<file path="config.mk">
export PLATFORM = asap7
export DESIGN_NAME = alu_sequencer
export DESIGN_NICKNAME = d
export VERILOG_FILES = /design/src/rtl/calc_pkg.sv /design/src/rtl/bcd_addsub.sv /design/src/rtl/alu_sequencer.sv
export SDC_FILE = /design/constraint.sdc
export NUM_CORES = 1
export LEC_CHECK = 0
export ABC_AREA = 0
export BUFFER_PORTS_ARGS = -buffer_cell BUFx2_ASAP7_75t_R
export CAP_MARGIN = 10
export CORE_MARGIN = 1
export CORE_UTILIZATION = 50
export CORNER = TC
export DETAILED_ROUTE_END_ITERATION = 10
export HOLD_SLACK_MARGIN = 6.0
export PLACE_DENSITY_LB_ADDON = 0.08
export SLEW_MARGIN = 20
export SYNTH_ARGS = -nofsm -noshare
export SYNTH_HDL_FRONTEND = slang
export SYNTH_SLANG_ARGS = --single-unit
</file>
<file path="constraint.sdc">
# times in ps, capacitances in fF
create_clock -name clk -period 3480 [get_ports clk]
set_input_delay 696 -clock clk [delete_from_list [all_inputs] [get_ports clk]]
set_output_delay 696 -clock clk [all_outputs]
set_load 2 [all_outputs]
</file>
<file path="src/rtl/calc_pkg.sv">
// Shared calculator definitions: op codes, sequencer states, BCD digit width
// and a nibble validity helper.
package calc_pkg;

  localparam int unsigned DIGIT_W = 4;

  typedef enum logic [2:0] {
    OP_SUMA  = 3'd0,
    OP_RESTA = 3'd1,
    OP_MULT  = 3'd2,
    OP_DIV   = 3'd3
  } op_e;

  typedef enum logic [2:0] {
    IDLE,
    CHECK,
    EXEC,
    MUL_IT,
    DIV_IT,
    DONE
  } state_e;

  function automatic logic is_bcd(input logic [DIGIT_W-1:0] nib);
    return nib <= 4'd9;
  endfunction

endpackage

</file>
<file path="src/rtl/bcd_addsub.sv">
// Combinational DIGITS-digit packed-BCD adder/subtractor; carry_borrow is the
// carry out of the top digit (add) or the final borrow (sub).
module bcd_addsub
  import calc_pkg::*;
#(
  parameter int unsigned DIGITS = 4
) (
  input  logic [DIGIT_W*DIGITS-1:0] a,
  input  logic [DIGIT_W*DIGITS-1:0] b,
  input  logic                      sub,
  output logic [DIGIT_W*DIGITS-1:0] y,
  output logic                      carry_borrow
);

  always_comb begin
    logic       c;
    logic [4:0] t;
    c = 1'b0;
    t = '0;
    y = '0;
    for (int unsigned i = 0; i < DIGITS; i++) begin
      if (sub) begin
        t = {1'b0, a[i*DIGIT_W +: DIGIT_W]} - {1'b0, b[i*DIGIT_W +: DIGIT_W]} - {4'b0, c};
        c = t[4];
        if (c) t = t + 5'd10;
      end else begin
        t = {1'b0, a[i*DIGIT_W +: DIGIT_W]} + {1'b0, b[i*DIGIT_W +: DIGIT_W]} + {4'b0, c};
        c = (t > 5'd9);
        if (c) t = t - 5'd10;
      end
      y[i*DIGIT_W +: DIGIT_W] = t[3:0];
    end
    carry_borrow = c;
  end

endmodule

</file>
<file path="src/rtl/alu_sequencer.sv">
// BCD arithmetic sequencer: SUMA/RESTA in one pass, MULT/DIV iterated through
// one shared bcd_addsub. DIV support is built only when ALU_SEQ_DIV_EN is defined.
module alu_sequencer
  import calc_pkg::*;
#(
  parameter int unsigned DIGITS = 4
) (
  input  logic                      clk,
  input  logic                      reset_in,
  input  logic                      start,
  input  logic                      abort,
  input  logic [2:0]                op_code,
  input  logic [DIGIT_W*DIGITS-1:0] lhs,
  input  logic [DIGIT_W*DIGITS-1:0] rhs,
  output logic                      busy,
  output logic                      done,
  output logic [DIGIT_W*DIGITS-1:0] result,
  output logic [DIGIT_W*DIGITS-1:0] remainder,
  output logic                      neg,
  output logic                      error
);

  localparam int unsigned W = DIGIT_W * DIGITS;

  state_e       state_q, state_d;
  logic [2:0]   op_q, op_d;
  logic [W-1:0] a_q, a_d, b_q, b_d;
  logic [W-1:0] acc_q, acc_d, cnt_q, cnt_d;
  logic [W-1:0] result_q, result_d;
  logic         neg_q, neg_d, error_q, error_d;
  logic         busy_q, busy_d, done_q, done_d;

  logic [W-1:0] add_a, add_b, add_y;
  logic         add_sub, add_cb, swap;

`ifdef ALU_SEQ_DIV_EN
  logic [W-1:0] rem_q, rem_d, quo_q, quo_d;
  logic [W-1:0] remainder_q, remainder_d;
`endif

  function automatic logic all_bcd(input logic [W-1:0] v);
    logic ok;
    ok = 1'b1;
    for (int unsigned i = 0; i < DIGITS; i++) ok = ok & is_bcd(v[i*DIGIT_W +: DIGIT_W]);
    return ok;
  endfunction

  function automatic logic op_legal(input logic [2:0] op);
`ifdef ALU_SEQ_DIV_EN
    return (op == OP_SUMA) || (op == OP_RESTA) || (op == OP_MULT) || (op == OP_DIV);
`else
    return (op == OP_SUMA) || (op == OP_RESTA) || (op == OP_MULT);
`endif
  endfunction

  function automatic logic [W-1:0] bcd_dec(input logic [W-1:0] v);
    logic [W-1:0] r;
    logic         bw;
    r  = v;
    bw = 1'b1;
    for (int unsigned i = 0; i < DIGITS; i++) begin
      if (bw) begin
        if (v[i*DIGIT_W +: DIGIT_W] == 4'd0) begin
          r[i*DIGIT_W +: DIGIT_W] = 4'd9;
        end else begin
          r[i*DIGIT_W +: DIGIT_W] = v[i*DIGIT_W +: DIGIT_W] - 4'd1;
          bw = 1'b0;
        end
      end
    end
    return r;
  endfunction

`ifdef ALU_SEQ_DIV_EN
  function automatic logic [W-1:0] bcd_inc(input logic [W-1:0] v);
    logic [W-1:0] r;
    logic         c;
    r = v;
    c = 1'b1;
    for (int unsigned i = 0; i < DIGITS; i++) begin
      if (c) begin
        if (v[i*DIGIT_W +: DIGIT_W] == 4'd9) begin
          r[i*DIGIT_W +: DIGIT_W] = 4'd0;
        end else begin
          r[i*DIGIT_W +: DIGIT_W] = v[i*DIGIT_W +: DIGIT_W] + 4'd1;
          c = 1'b0;
        end
      end
    end
    return r;
  endfunction
`endif

  // Packed BCD orders like binary, so a plain compare picks the larger
  // operand and RESTA yields its magnitude in a single adder pass.
  assign swap = (a_q < b_q);

  always_comb begin
    add_a   = acc_q;
    add_b   = a_q;
    add_sub = 1'b0;
    unique case (state_q)
      EXEC: begin
        if (op_q == OP_RESTA) begin
          add_sub = 1'b1;
          add_a   = swap ? b_q : a_q;
          add_b   = swap ? a_q : b_q;
        end else begin
          add_a = a_q;
          add_b = b_q;
        end
      end
`ifdef ALU_SEQ_DIV_EN
      DIV_IT: begin
        add_a   = rem_q;
        add_b   = b_q;
        add_sub = 1'b1;
      end
`endif
      default: ;
    endcase
  end

  bcd_addsub #(.DIGITS(DIGITS)) u_addsub (
    .a            (add_a),
    .b            (add_b),
    .sub          (add_sub),
    .y            (add_y),
    .carry_borrow (add_cb)
  );

  always_comb begin
    state_d  = state_q;
    op_d     = op_q;
    a_d      = a_q;
    b_d      = b_q;
    acc_d    = acc_q;
    cnt_d    = cnt_q;
    result_d = result_q;
    neg_d    = neg_q;
    error_d  = error_q;
`ifdef ALU_SEQ_DIV_EN
    rem_d       = rem_q;
    quo_d       = quo_q;
    remainder_d = remainder_q;
`endif
    unique case (state_q)
      IDLE: begin
        if (start) begin
          a_d     = lhs;
          b_d     = rhs;
          op_d    = op_code;
          state_d = CHECK;
        end
      end
      CHECK: begin
        if (!all_bcd(a_q) || !all_bcd(b_q) || !op_legal(op_q) ||
            ((op_q == OP_DIV) && (b_q == '0))) begin
          result_d = '0;
          neg_d    = 1'b0;
          error_d  = 1'b1;
          state_d  = DONE;
        end else if (op_q == OP_MULT) begin
          acc_d   = '0;
          cnt_d   = b_q;
          state_d = MUL_IT;
        end
`ifdef ALU_SEQ_DIV_EN
        else if (op_q == OP_DIV) begin
          rem_d   = a_q;
          quo_d   = '0;
          state_d = DIV_IT;
        end
`endif
        else begin
          state_d = EXEC;
        end
      end
      EXEC: begin
        neg_d   = 1'b0;
        error_d = 1'b0;
        state_d = DONE;
        if (op_q == OP_RESTA) begin
          neg_d    = swap;
          result_d = add_y;
        end else if (add_cb) begin
          error_d  = 1'b1;
          result_d = '0;
        end else begin
          result_d = add_y;
        end
      end
      MUL_IT: begin
        if (cnt_q == '0) begin
          result_d = acc_q;
          neg_d    = 1'b0;
          error_d  = 1'b0;
          state_d  = DONE;
        end else if (add_cb) begin
          result_d = '0;
          neg_d    = 1'b0;
          error_d  = 1'b1;
          state_d  = DONE;
        end else begin
          acc_d = add_y;
          cnt_d = bcd_dec(cnt_q);
        end
      end
`ifdef ALU_SEQ_DIV_EN
      DIV_IT: begin
        if (add_cb) begin
          result_d    = quo_q;
          remainder_d = rem_q;
          neg_d       = 1'b0;
          error_d     = 1'b0;
          state_d     = DONE;
        end else begin
          rem_d = add_y;
          quo_d = bcd_inc(quo_q);
        end
      end
`endif
      DONE:    state_d = IDLE;
      default: state_d = IDLE;
    endcase

`ifdef ALU_SEQ_DIV_EN
    // Every completion except a successful divide reports a zero remainder.
    if ((state_d == DONE) && (state_q != DIV_IT)) remainder_d = '0;
    if (abort) remainder_d = '0;
`endif
    if (abort) begin
      state_d  = IDLE;
      result_d = '0;
      neg_d    = 1'b0;
      error_d  = 1'b0;
    end

    busy_d = state_d inside {CHECK, EXEC, MUL_IT, DIV_IT};
    done_d = (state_d == DONE);
  end

  always_ff @(posedge clk) begin
    if (!reset_in) begin
      state_q  <= IDLE;
      op_q     <= '0;
      a_q      <= '0;
      b_q      <= '0;
      acc_q    <= '0;
      cnt_q    <= '0;
      result_q <= '0;
      neg_q    <= 1'b0;
      error_q  <= 1'b0;
      busy_q   <= 1'b0;
      done_q   <= 1'b0;
`ifdef ALU_SEQ_DIV_EN
      rem_q       <= '0;
      quo_q       <= '0;
      remainder_q <= '0;
`endif
    end else begin
      state_q  <= state_d;
      op_q     <= op_d;
      a_q      <= a_d;
      b_q      <= b_d;
      acc_q    <= acc_d;
      cnt_q    <= cnt_d;
      result_q <= result_d;
      neg_q    <= neg_d;
      error_q  <= error_d;
      busy_q   <= busy_d;
      done_q   <= done_d;
`ifdef ALU_SEQ_DIV_EN
      rem_q       <= rem_d;
      quo_q       <= quo_d;
      remainder_q <= remainder_d;
`endif
    end
  end

  assign busy   = busy_q;
  assign done   = done_q;
  assign result = result_q;
  assign neg    = neg_q;
  assign error  = error_q;
`ifdef ALU_SEQ_DIV_EN
  assign remainder = remainder_q;
`else
  assign remainder = '0;
`endif

endmodule

</file>
==> summary.md, run 1 <==
| Metric | Value |
|---|---|
| Status | completed |
| Cells after Synth | 850 |
| Crit path top cell by count | FAx1 |
| CTS tree | built |
| Vias in the first global route | 6974 |
| Global-route wire length before repair | 3.67 mm |
| Seq cells post-synth | 89 |
| Most used flip-flop cell after synthesis | DFFHQNx1 |
| CTS max path bufs | 2 |
| Clock-pin slew on the worst setup and hold paths | 31 ps |
| Hold Path Class | register to register |
| Min Tclk post-route | 1835 ps |
| Antenna diode count | 0 |
| WP buf/inv | 4 |
| Post-DP Area | 103 µm² |
| Die Ht | 16.2 µm |
| Largest net degree at the start of global routing | 75 |
| Critical Path AT | 1890 ps |
| Root buffer cell | BUFx4 |
| Pwr Density | 768 mW/mm² |
| Fmax | 545 MHz |
| Endpoints failing setup | 0 |
| Gr ovfl total | 0 |
| RSZ-0062 raised after global routing | no |
| Site row count | 52 |
| Layout Nets | 917 |
| Synth warn | 1 |
| Final Hold Viols | 0 |
| Core area | 199 µm² |
| Reg area | 26.0 µm² |
| Sum Neg Setup Slack | 0 ps |
| Iteration-0 DRC Markers | 188 |
| Syn_area_per_cell | 0.119 µm² |
| Synth area leaders | DFFHQNx1, OA211x2, NAND2x1 |
| # DRC | 0 |
| Dpl hpwl | 1.83 mm |
| Worst-Skew Late Latency | 69 ps |
| Fin area | 106 µm² |
| Most common cell after layout, fill and taps aside | INVx1 |
| Largest stage delay on the critical path | 107 ps |
| Tcrit/Tclk final | 0.527 |
| H-tree Lvls | 3 |
| Cts hold-fix bufs | 0 |
| Top fanout value on the critical path | 21 |
| Worst EP required | 3535 ps |
| Die width | 16.2 µm |
| Peak supply drop | 0.218 mV |
| Layout area overhead | 4.41% |
| Netlist Area Pre-Place | 101 µm² |
| Most frequent cells in the layout | INVx1, DFFHQNx1, OA211x2, NAND2x1, AO21x1 |
| Worst-margin pin slew | 235 ps |
| Util after Layout | 0.532 |
| Tot GR Track Use | 0.109 |
| Async S/R FF share, synth | 0 |
| Area leader, netlist | DFFHQNx1 |
| Per-cell routed wire length | 2.45 µm |
| Critical Path Slowest Stage Cell | FAx1 |
| Final worst setup slack | 1645 ps |
| I/O pin total | 75 |
| Layout cell share with drive strength beyond 1 | 0.336 |
| WL final | 2.37 mm |
| Unique masters post-synth | 46 |
| Starting Density | 0.510 |
| Post-synthesis sequential area ratio | 0.256 |
| Fill cells | 1046 |
| Die area | 263 µm² |
| LEAKAGE | 93.7 nW |
| Slew Viols, Final | 0 |
| Max-slew headroom | 0.267 |
| Vias after detailed routing | 7629 |
| Final ANT Viol Nets | 0 |
| Critical path capture point type | register |
| Skew final | 7.04 ps |
| Critical Path Source Type | register |
| Largest delay share family, worst path | adder cells |
| CP Class | register to register |
| Post-CTS setup buffers | 0 |
| Post-synth top area share | 0.256 |
| Port Buf Inserts | 58 |
| Post_cts resized | 0 |
| First-pass iteration count of the detailed router | 4 |
| Max-cap violations | 0 |
| CTS buffer count | 9 |
| Drt via density | 7.89 |
| Place WS | 1670 ps |
| Footprint of the multi-input gates | 64.2 µm² |
| Clock sink count | 89 |
| GP Congestion | 0.611 |
## cell type report
cell class,count,area share
Clock buffer,13,0.0166
Clock inverter,3,0.00497
Inverter,115,0.0480
Multi-Input combinational cell,567,0.608
Sequential cell,89,0.246
Tap cell,104,0.0287
Tie cell,16,0.00662
Timing Repair Buffer,60,0.0417
## layer usage
layer  vias to the layer above  wire (µm)  global-route usage
M1                        2914          -                   -
M2                        4226        952               0.257
M3                         429       1130               0.212
M4                          60        203              0.0314
M5                           0         76              0.0276
M6                           0          0                   0
M7                           -          0                   0
## final timing paths
path,endpoint,start,cells past startpoint,slack (ps)
worst max-delay path,result[11]$_SDFFE_PP0P_,b_q[14]$_SDFFE_PN0P_,41,1645
worst min-delay path,acc_q[7]$_SDFFE_PN0P_,acc_q[7]$_SDFFE_PN0P_,1,58
worst max register to register,result[11]$_SDFFE_PP0P_,b_q[14]$_SDFFE_PN0P_,41,1645
worst min register to register,acc_q[7]$_SDFFE_PN0P_,acc_q[7]$_SDFFE_PN0P_,1,58
## synth_stat cells, types with 14 or more instances
cell type	count
INVx1	113
DFFHQNx1	89
OA211x2	75
BUFx2	73
NAND2x1	67
AO21x1	63
AND2x2	37
AND3x1	34
OA21x2	31
OR3x1	25
FAx1	20
XNOR2x2	20
NOR2x1	18
AO22x1	17
OAI21x1	15
OR2x2	15
AND4x1	14
## power by group
| group | internal [W] | total [W] | switching [W] |
|---|---|---|---|
| Sequential | 0.0000319 | 0.0000345 | 0.00000260 |
| Clock | 0.0000101 | 0.0000218 | 0.0000116 |
| Combinational | 0.0000117 | 0.0000249 | 0.0000131 |
| Total | 0.0000537 | 0.0000811 | 0.0000274 |
## stage by stage
stage	hold slack, ps	total power (W)	std cells
final	58.4	0.0000811	967
after global routing	62.4	0.0000835	967
after CTS	60.5	0.0000812	967
after detailed placement	61.1	0.0000604	951
after global placement	59.8	0.0000601	951
after floorplan	53.2	0.0000578	865
## sequential cells by signal, indices dropped and copies added (netlist names)
signal and flops:
op_q 3, busy 1, result 16, cnt_q 16, b_q 16, a_q 16
error 1, state_q 3, neg 1, acc_q 16
## cells by family (layout without fill, tap and decap cells)
group | count (synthesis) | count (layout) | synth area share
AOI/OAI and AO/OA | 277 | 277 | 0.325
xor gates and xnor gates | 32 | 32 | 0.0511
adders and majority gates | 30 | 30 | 0.0533
and+or+nand+nor | 228 | 228 | 0.206
buffers and inverters | 193 | 191 | 0.108
DFF | 89 | 89 | 0.256
other | 1 | 16 | 0.000432
No activity file was read; power rests on OpenSTA's default activity.
==> inputs of run 2 (changes only) <==
Clock period 3480 ps to 1697 ps, I/O delays scaled along.
==> summary.md, run 2 (same netlist as run 1, synthesis figures left out) <==
| Metric | Value |
|---|---|
| Status | completed |
| CTS buffer count | 9 |
| First-pass iteration count of the detailed router | 4 |
| Post-DP Area | 104 µm² |
| Vias in the first global route | 7027 |
| CTS max path bufs | 2 |
| Clock sink count | 89 |
| # DRC | 0 |
| Pwr Density | 1600 mW/mm² |
| Most common cell after layout, fill and taps aside | INVx1 |
| Largest net degree at the start of global routing | 75 |
| GP Congestion | 0.593 |
| Largest delay share family, worst path | adder cells |
| Reg-to-Reg Start | b_q[15]$_SDFFE_PN0P_ |
| Critical Path Slowest Stage Cell | FAx1 |
| R2r setup slk | 52 ps |
| Fmax | 608 MHz |
| Worst Hold Path EP | result[7]$_SDFFE_PP0P_ |
| Layout cell share with drive strength beyond 1 | 0.347 |
| Cells on worst reg2reg path | 44 |
| Hold Path Class | register to register |
| Die width | 16.2 µm |
| Largest stage delay on the critical path | 96 ps |
| Layout area overhead | 6.45% |
| Total chip power | 0.000173 W |
| H-tree Lvls | 3 |
| Crit path top cell by count | MAJx2 |
| Fill cells | 1079 |
| Worst-Skew Late Latency | 68 ps |
| Hold Crit Depth | 1 |
| Final Hold Viols | 0 |
| Core area | 199 µm² |
| Slew Viols, Final | 0 |
| Util after Layout | 0.542 |
| Dpl hpwl | 1.83 mm |
| Port Buf Inserts | 58 |
| HP Start | result[7]$_SDFFE_PP0P_ |
| Max-slew headroom | 0.362 |
| Final ANT Viol Nets | 0 |
| LEAKAGE | 97.1 nW |
| Max-cap violations | 0 |
| Root buffer cell | BUFx4 |
| CP Class | register to register |
| Endpoints failing setup | 0 |
| WP buf/inv | 5 |
| Antenna diode count | 0 |
| Per-cell routed wire length | 2.40 µm |
| Peak supply drop | 0.620 mV |
| Site row count | 52 |
| Min Tclk post-route | 1645 ps |
| Gr ovfl total | 0 |
| WL final | 2.35 mm |
| CTS tree | built |
| RR Endpoint | result[11]$_SDFFE_PP0P_ |
| Die Ht | 16.2 µm |
| Worst EP required | 1749 ps |
| Vias after detailed routing | 7703 |
| Tot GR Track Use | 0.108 |
| Critical Path AT | 1697 ps |
| Drt via density | 7.87 |
| Most frequent cells in the layout | INVx1, DFFHQNx1, OA211x2, NAND2x1, AO21x1 |
| Top fanout value on the critical path | 19 |
| I/O pin total | 75 |
| Tcrit/Tclk final | 0.969 |
| Critical path capture point type | register |
| Iteration-0 DRC Markers | 313 |
| Global-route wire length before repair | 3.66 mm |
| Clock-pin slew on the worst setup and hold paths | 31 ps |
| Fin area | 108 µm² |
| Critical Path Source Type | register |
| Worst-margin pin slew | 204 ps |
| Starting Density | 0.510 |
| Die area | 263 µm² |
| Layout Nets | 929 |
| Skew final | 5.68 ps |
run 2: cell types whose count changed in the layout (fill, tap and decap cells not counted):
cell and change:
NOR3x2 +1, BUFx3 +9, BUFx16f +2, NOR3x1 -1, INVx5 -2, BUFx24 +1
OR3x2 +1, INVx6 +1, OR3x1 -1, BUFx6f +1
run 2: worst max path at each step:
stage                                    start                 endpoint  slack (ps)  cells past startpoint
after floorplan           a_q[15]$_SDFFE_PN0P_       error$_SDFFE_PP0P_         133                     45
after global placement    b_q[15]$_SDFFE_PN0P_  result[11]$_SDFFE_PP0P_          28                     43
after detailed placement  b_q[15]$_SDFFE_PN0P_  result[11]$_SDFFE_PP0P_         -13                     43
after CTS                 b_q[15]$_SDFFE_PN0P_  result[11]$_SDFFE_PP0P_          24                     43
after global routing      b_q[15]$_SDFFE_PN0P_  result[11]$_SDFFE_PP0P_          -5                     44
final                     b_q[15]$_SDFFE_PN0P_  result[11]$_SDFFE_PP0P_          52                     44
run 2: layout make-up:
| cell class | count | area (µm²) | share of cell area |
|---|---|---|---|
| Inverter | 115 | 5.07 | 0.0471 |
| Clock inverter | 2 | 0.437 | 0.00406 |
| Clock buffer | 14 | 2.19 | 0.0203 |
| Sequential cell | 89 | 26.0 | 0.241 |
| Timing Repair Buffer | 72 | 5.98 | 0.0555 |
| Multi-Input combinational cell | 567 | 64.4 | 0.598 |
| Tap cell | 104 | 3.03 | 0.0281 |
| Tie cell | 16 | 0.700 | 0.00650 |
run 2: power by group:
part	total, W	switching [W]	internal [W]
registers	0.0000701	0.00000473	0.0000654
clock network	0.0000501	0.0000239	0.0000262
logic	0.0000527	0.0000277	0.0000249
run 2: timing repair:
item,CTS,global route
endpoints found under the setup margin,13,17
pin swaps,1,3
hold buffers,0,0
setup buffers,1,4
gates resized for setup,0,2
run 2: metrics by stage:
step,setup slack [ps],std cells,hold WS [ps],setup TNS [ps]
floorplan,133,865,53.2,0
global placement,28.3,955,62.0,0
detailed placement,-13.1,955,63.1,-90.8
CTS,23.5,972,63.0,0
global route,-4.50,979,66.2,-4.50
finish,52.4,979,62.4,0
run 2: metal layers:
layer | vias up | global-route usage | wire length, µm
M7 | - | 0 | 0
M6 | 0 | 0 | 0
M5 | 0 | 0.0194 | 47
M4 | 53 | 0.0253 | 187
M3 | 439 | 0.224 | 1190
M2 | 4274 | 0.252 | 928
M1 | 2937 | - | -
run 2: worst register-to-register path, delay by kind of cell, from the launching register on:
kind,cells,stage delay [ps]
and+or+nand+nor,8,286
xor gates and xnor gates,1,32
AOI/OAI and AO/OA,15,464
buffers and inverters,5,110
adders and majority gates,15,659
DFF,1,82
==> inputs of run 3 (changes only) <==
Settings changed: PLACE_DENSITY_LB_ADDON 0.08 to 0.25.
==> summary.md, run 3 (same netlist as run 1, synthesis figures left out) <==
| Metric | Value |
|---|---|
| Layout area overhead | 5.21% |
| WL M4 | 221 µm |
| CP Class | register to register |
| Vias in the first global route | 6639 |
| Placed cells | 960 |
| Final ANT Viol Nets | 0 |
| # DRC | 0 |
| Skew final | 4.58 ps |
| First-pass iteration count of the detailed router | 4 |
| Fmax | 611 MHz |
| CTS max path bufs | 2 |
| Critical Path AT | 1689 ps |
| Per-cell routed wire length | 2.23 µm |
| Global-route wire length before repair | 3.41 mm |
| Highest routing layer actually used | M5 |
| Pwr Density | 1470 mW/mm² |
| Fill cells | 1085 |
| Site row count | 52 |
| Die Ht | 16.2 µm |
| Vias after detailed routing | 7754 |
| Layout Nets | 935 |
| Hold slack | 60.4 ps |
| Hold Path Class | register to register |
| Drt via density | 7.90 |
| Endpoints failing setup | 0 |
| WL final | 2.19 mm |
| Slew Viols, Final | 0 |
| Critical path capture point type | register |
| GP Congestion | 0.591 |
| Largest net degree at the start of global routing | 75 |
| Die width | 16.2 µm |
| Status | completed |
| Die area | 263 µm² |
| Starting Density | 0.510 |
| LEAKAGE | 95.4 nW |
| CTS buffer count | 9 |
| Port Buf Inserts | 58 |
| Iteration-0 DRC Markers | 260 |
| Routed wl M3 | 1.01 mm |
| Clock-pin slew on the worst setup and hold paths | 24 ps |
| Tot GR Track Use | 0.100 |
| Antenna diode count | 0 |
| Final Hold Viols | 0 |
| Max-slew headroom | 0.235 |
| Reg area | 26.0 µm² |
| H-tree Lvls | 3 |
| Min Tclk post-route | 1636 ps |
| Max-cap violations | 0 |
| Clock sink count | 89 |
| Core area | 199 µm² |
| I/O pin total | 75 |
| Largest stage delay on the critical path | 97 ps |
| Most frequent cells in the layout | INVx1, DFFHQNx1, OA211x2, NAND2x1, AO21x1 |
| Critical Path Slowest Stage Cell | FAx1 |
| Most common cell after layout, fill and taps aside | INVx1 |
| Dpl hpwl | 1.69 mm |
| Peak supply drop | 0.445 mV |
| Top fanout value on the critical path | 19 |
| Sum Neg Setup Slack | 0 ps |
| Gr ovfl total | 0 |
| Worst-margin pin slew | 245 ps |
| Crit path top cell by count | MAJx2 |
| Worst EP required | 1750 ps |
| Layout cell share with drive strength beyond 1 | 0.349 |
| Root buffer cell | BUFx4 |
| Footprint of the multi-input gates | 64.4 µm² |
| DRT M2 WL | 902 µm |
| CTS tree | built |
| Fin cells | 982 |
| Critical Path Source Type | register |
| Worst-Skew Late Latency | 66 ps |
| Tcrit/Tclk final | 0.964 |
## run 3: cell count changes in the layout (fill, tap and decap cells not counted)
cell / delta
BUFx16f: -2
OR3x1: +1
BUFx6f: -1
BUFx3: +9
CKINVDCx5p33: -1
BUFx24: -2
OR3x2: -1
BUFx2: +1
INVx6: -1
## run 3: what timing repair did
item,4_1_cts,5_1_grt
setup buffers,0,9
gates resized for setup,0,1
endpoints found under the setup margin,0,19
hold buffers,0,0
## run 3: stage by stage
step	instance area, µm²	power, W	worst slack (ps)	util
after detailed placement	104	0.000124	8.49	0.525
after CTS	106	0.000156	2.14	0.531
after global routing	106	0.000162	-2.81	0.536
final	106	0.000157	60.9	0.536
after floorplan	102	0.000118	133	-
after global placement	104	0.000124	32.9	0.525
## run 3: final cells by class
cell class	count	area share
Multi-Input combinational cell	567	0.604
Sequential cell	89	0.244
Timing Repair Buffer	78	0.0561
Inverter	115	0.0476
Tap cell	104	0.0285
Clock buffer	13	0.0130
Tie cell	16	0.00657
## run 3: where the power goes
| part | internal (W) | switching (W) | leakage, nW |
|---|---|---|---|
| Clock | 0.0000143 | 0.0000196 | 1.65 |
| Combinational | 0.0000253 | 0.0000277 | 74.0 |
| Sequential | 0.0000654 | 0.00000437 | 19.8 |
| Total | 0.000105 | 0.0000517 | 95.4 |
## run 3: final timing paths
check	endpoint	from	depth (start not counted)	slack [ps]
hold reg to reg	acc_q[7]$_SDFFE_PN0P_	acc_q[7]$_SDFFE_PN0P_	1	60
setup / recovery	result[4]$_SDFFE_PP0P_	b_q[15]$_SDFFE_PN0P_	44	61
setup reg to reg	result[4]$_SDFFE_PP0P_	b_q[15]$_SDFFE_PN0P_	44	61
hold / removal	acc_q[7]$_SDFFE_PN0P_	acc_q[7]$_SDFFE_PN0P_	1	60
## run 3: per-layer routing
layer	up-vias	GRT usage
M1	2947	-
M2	4227	0.254
M3	530	0.186
M4	50	0.0242
M5	0	0.0234
M6	0	0
M7	-	0
## run 3: critical path, delay by kind of cell, from the launching register on
| family | cells | cell delay, ps |
|---|---|---|
| flops | 1 | 81 |
| simple gates | 8 | 303 |
| buf+inv | 5 | 100 |
| xor+xnor | 1 | 31 |
| fa+ha+maj | 15 | 646 |
| compound gates | 15 | 451 |
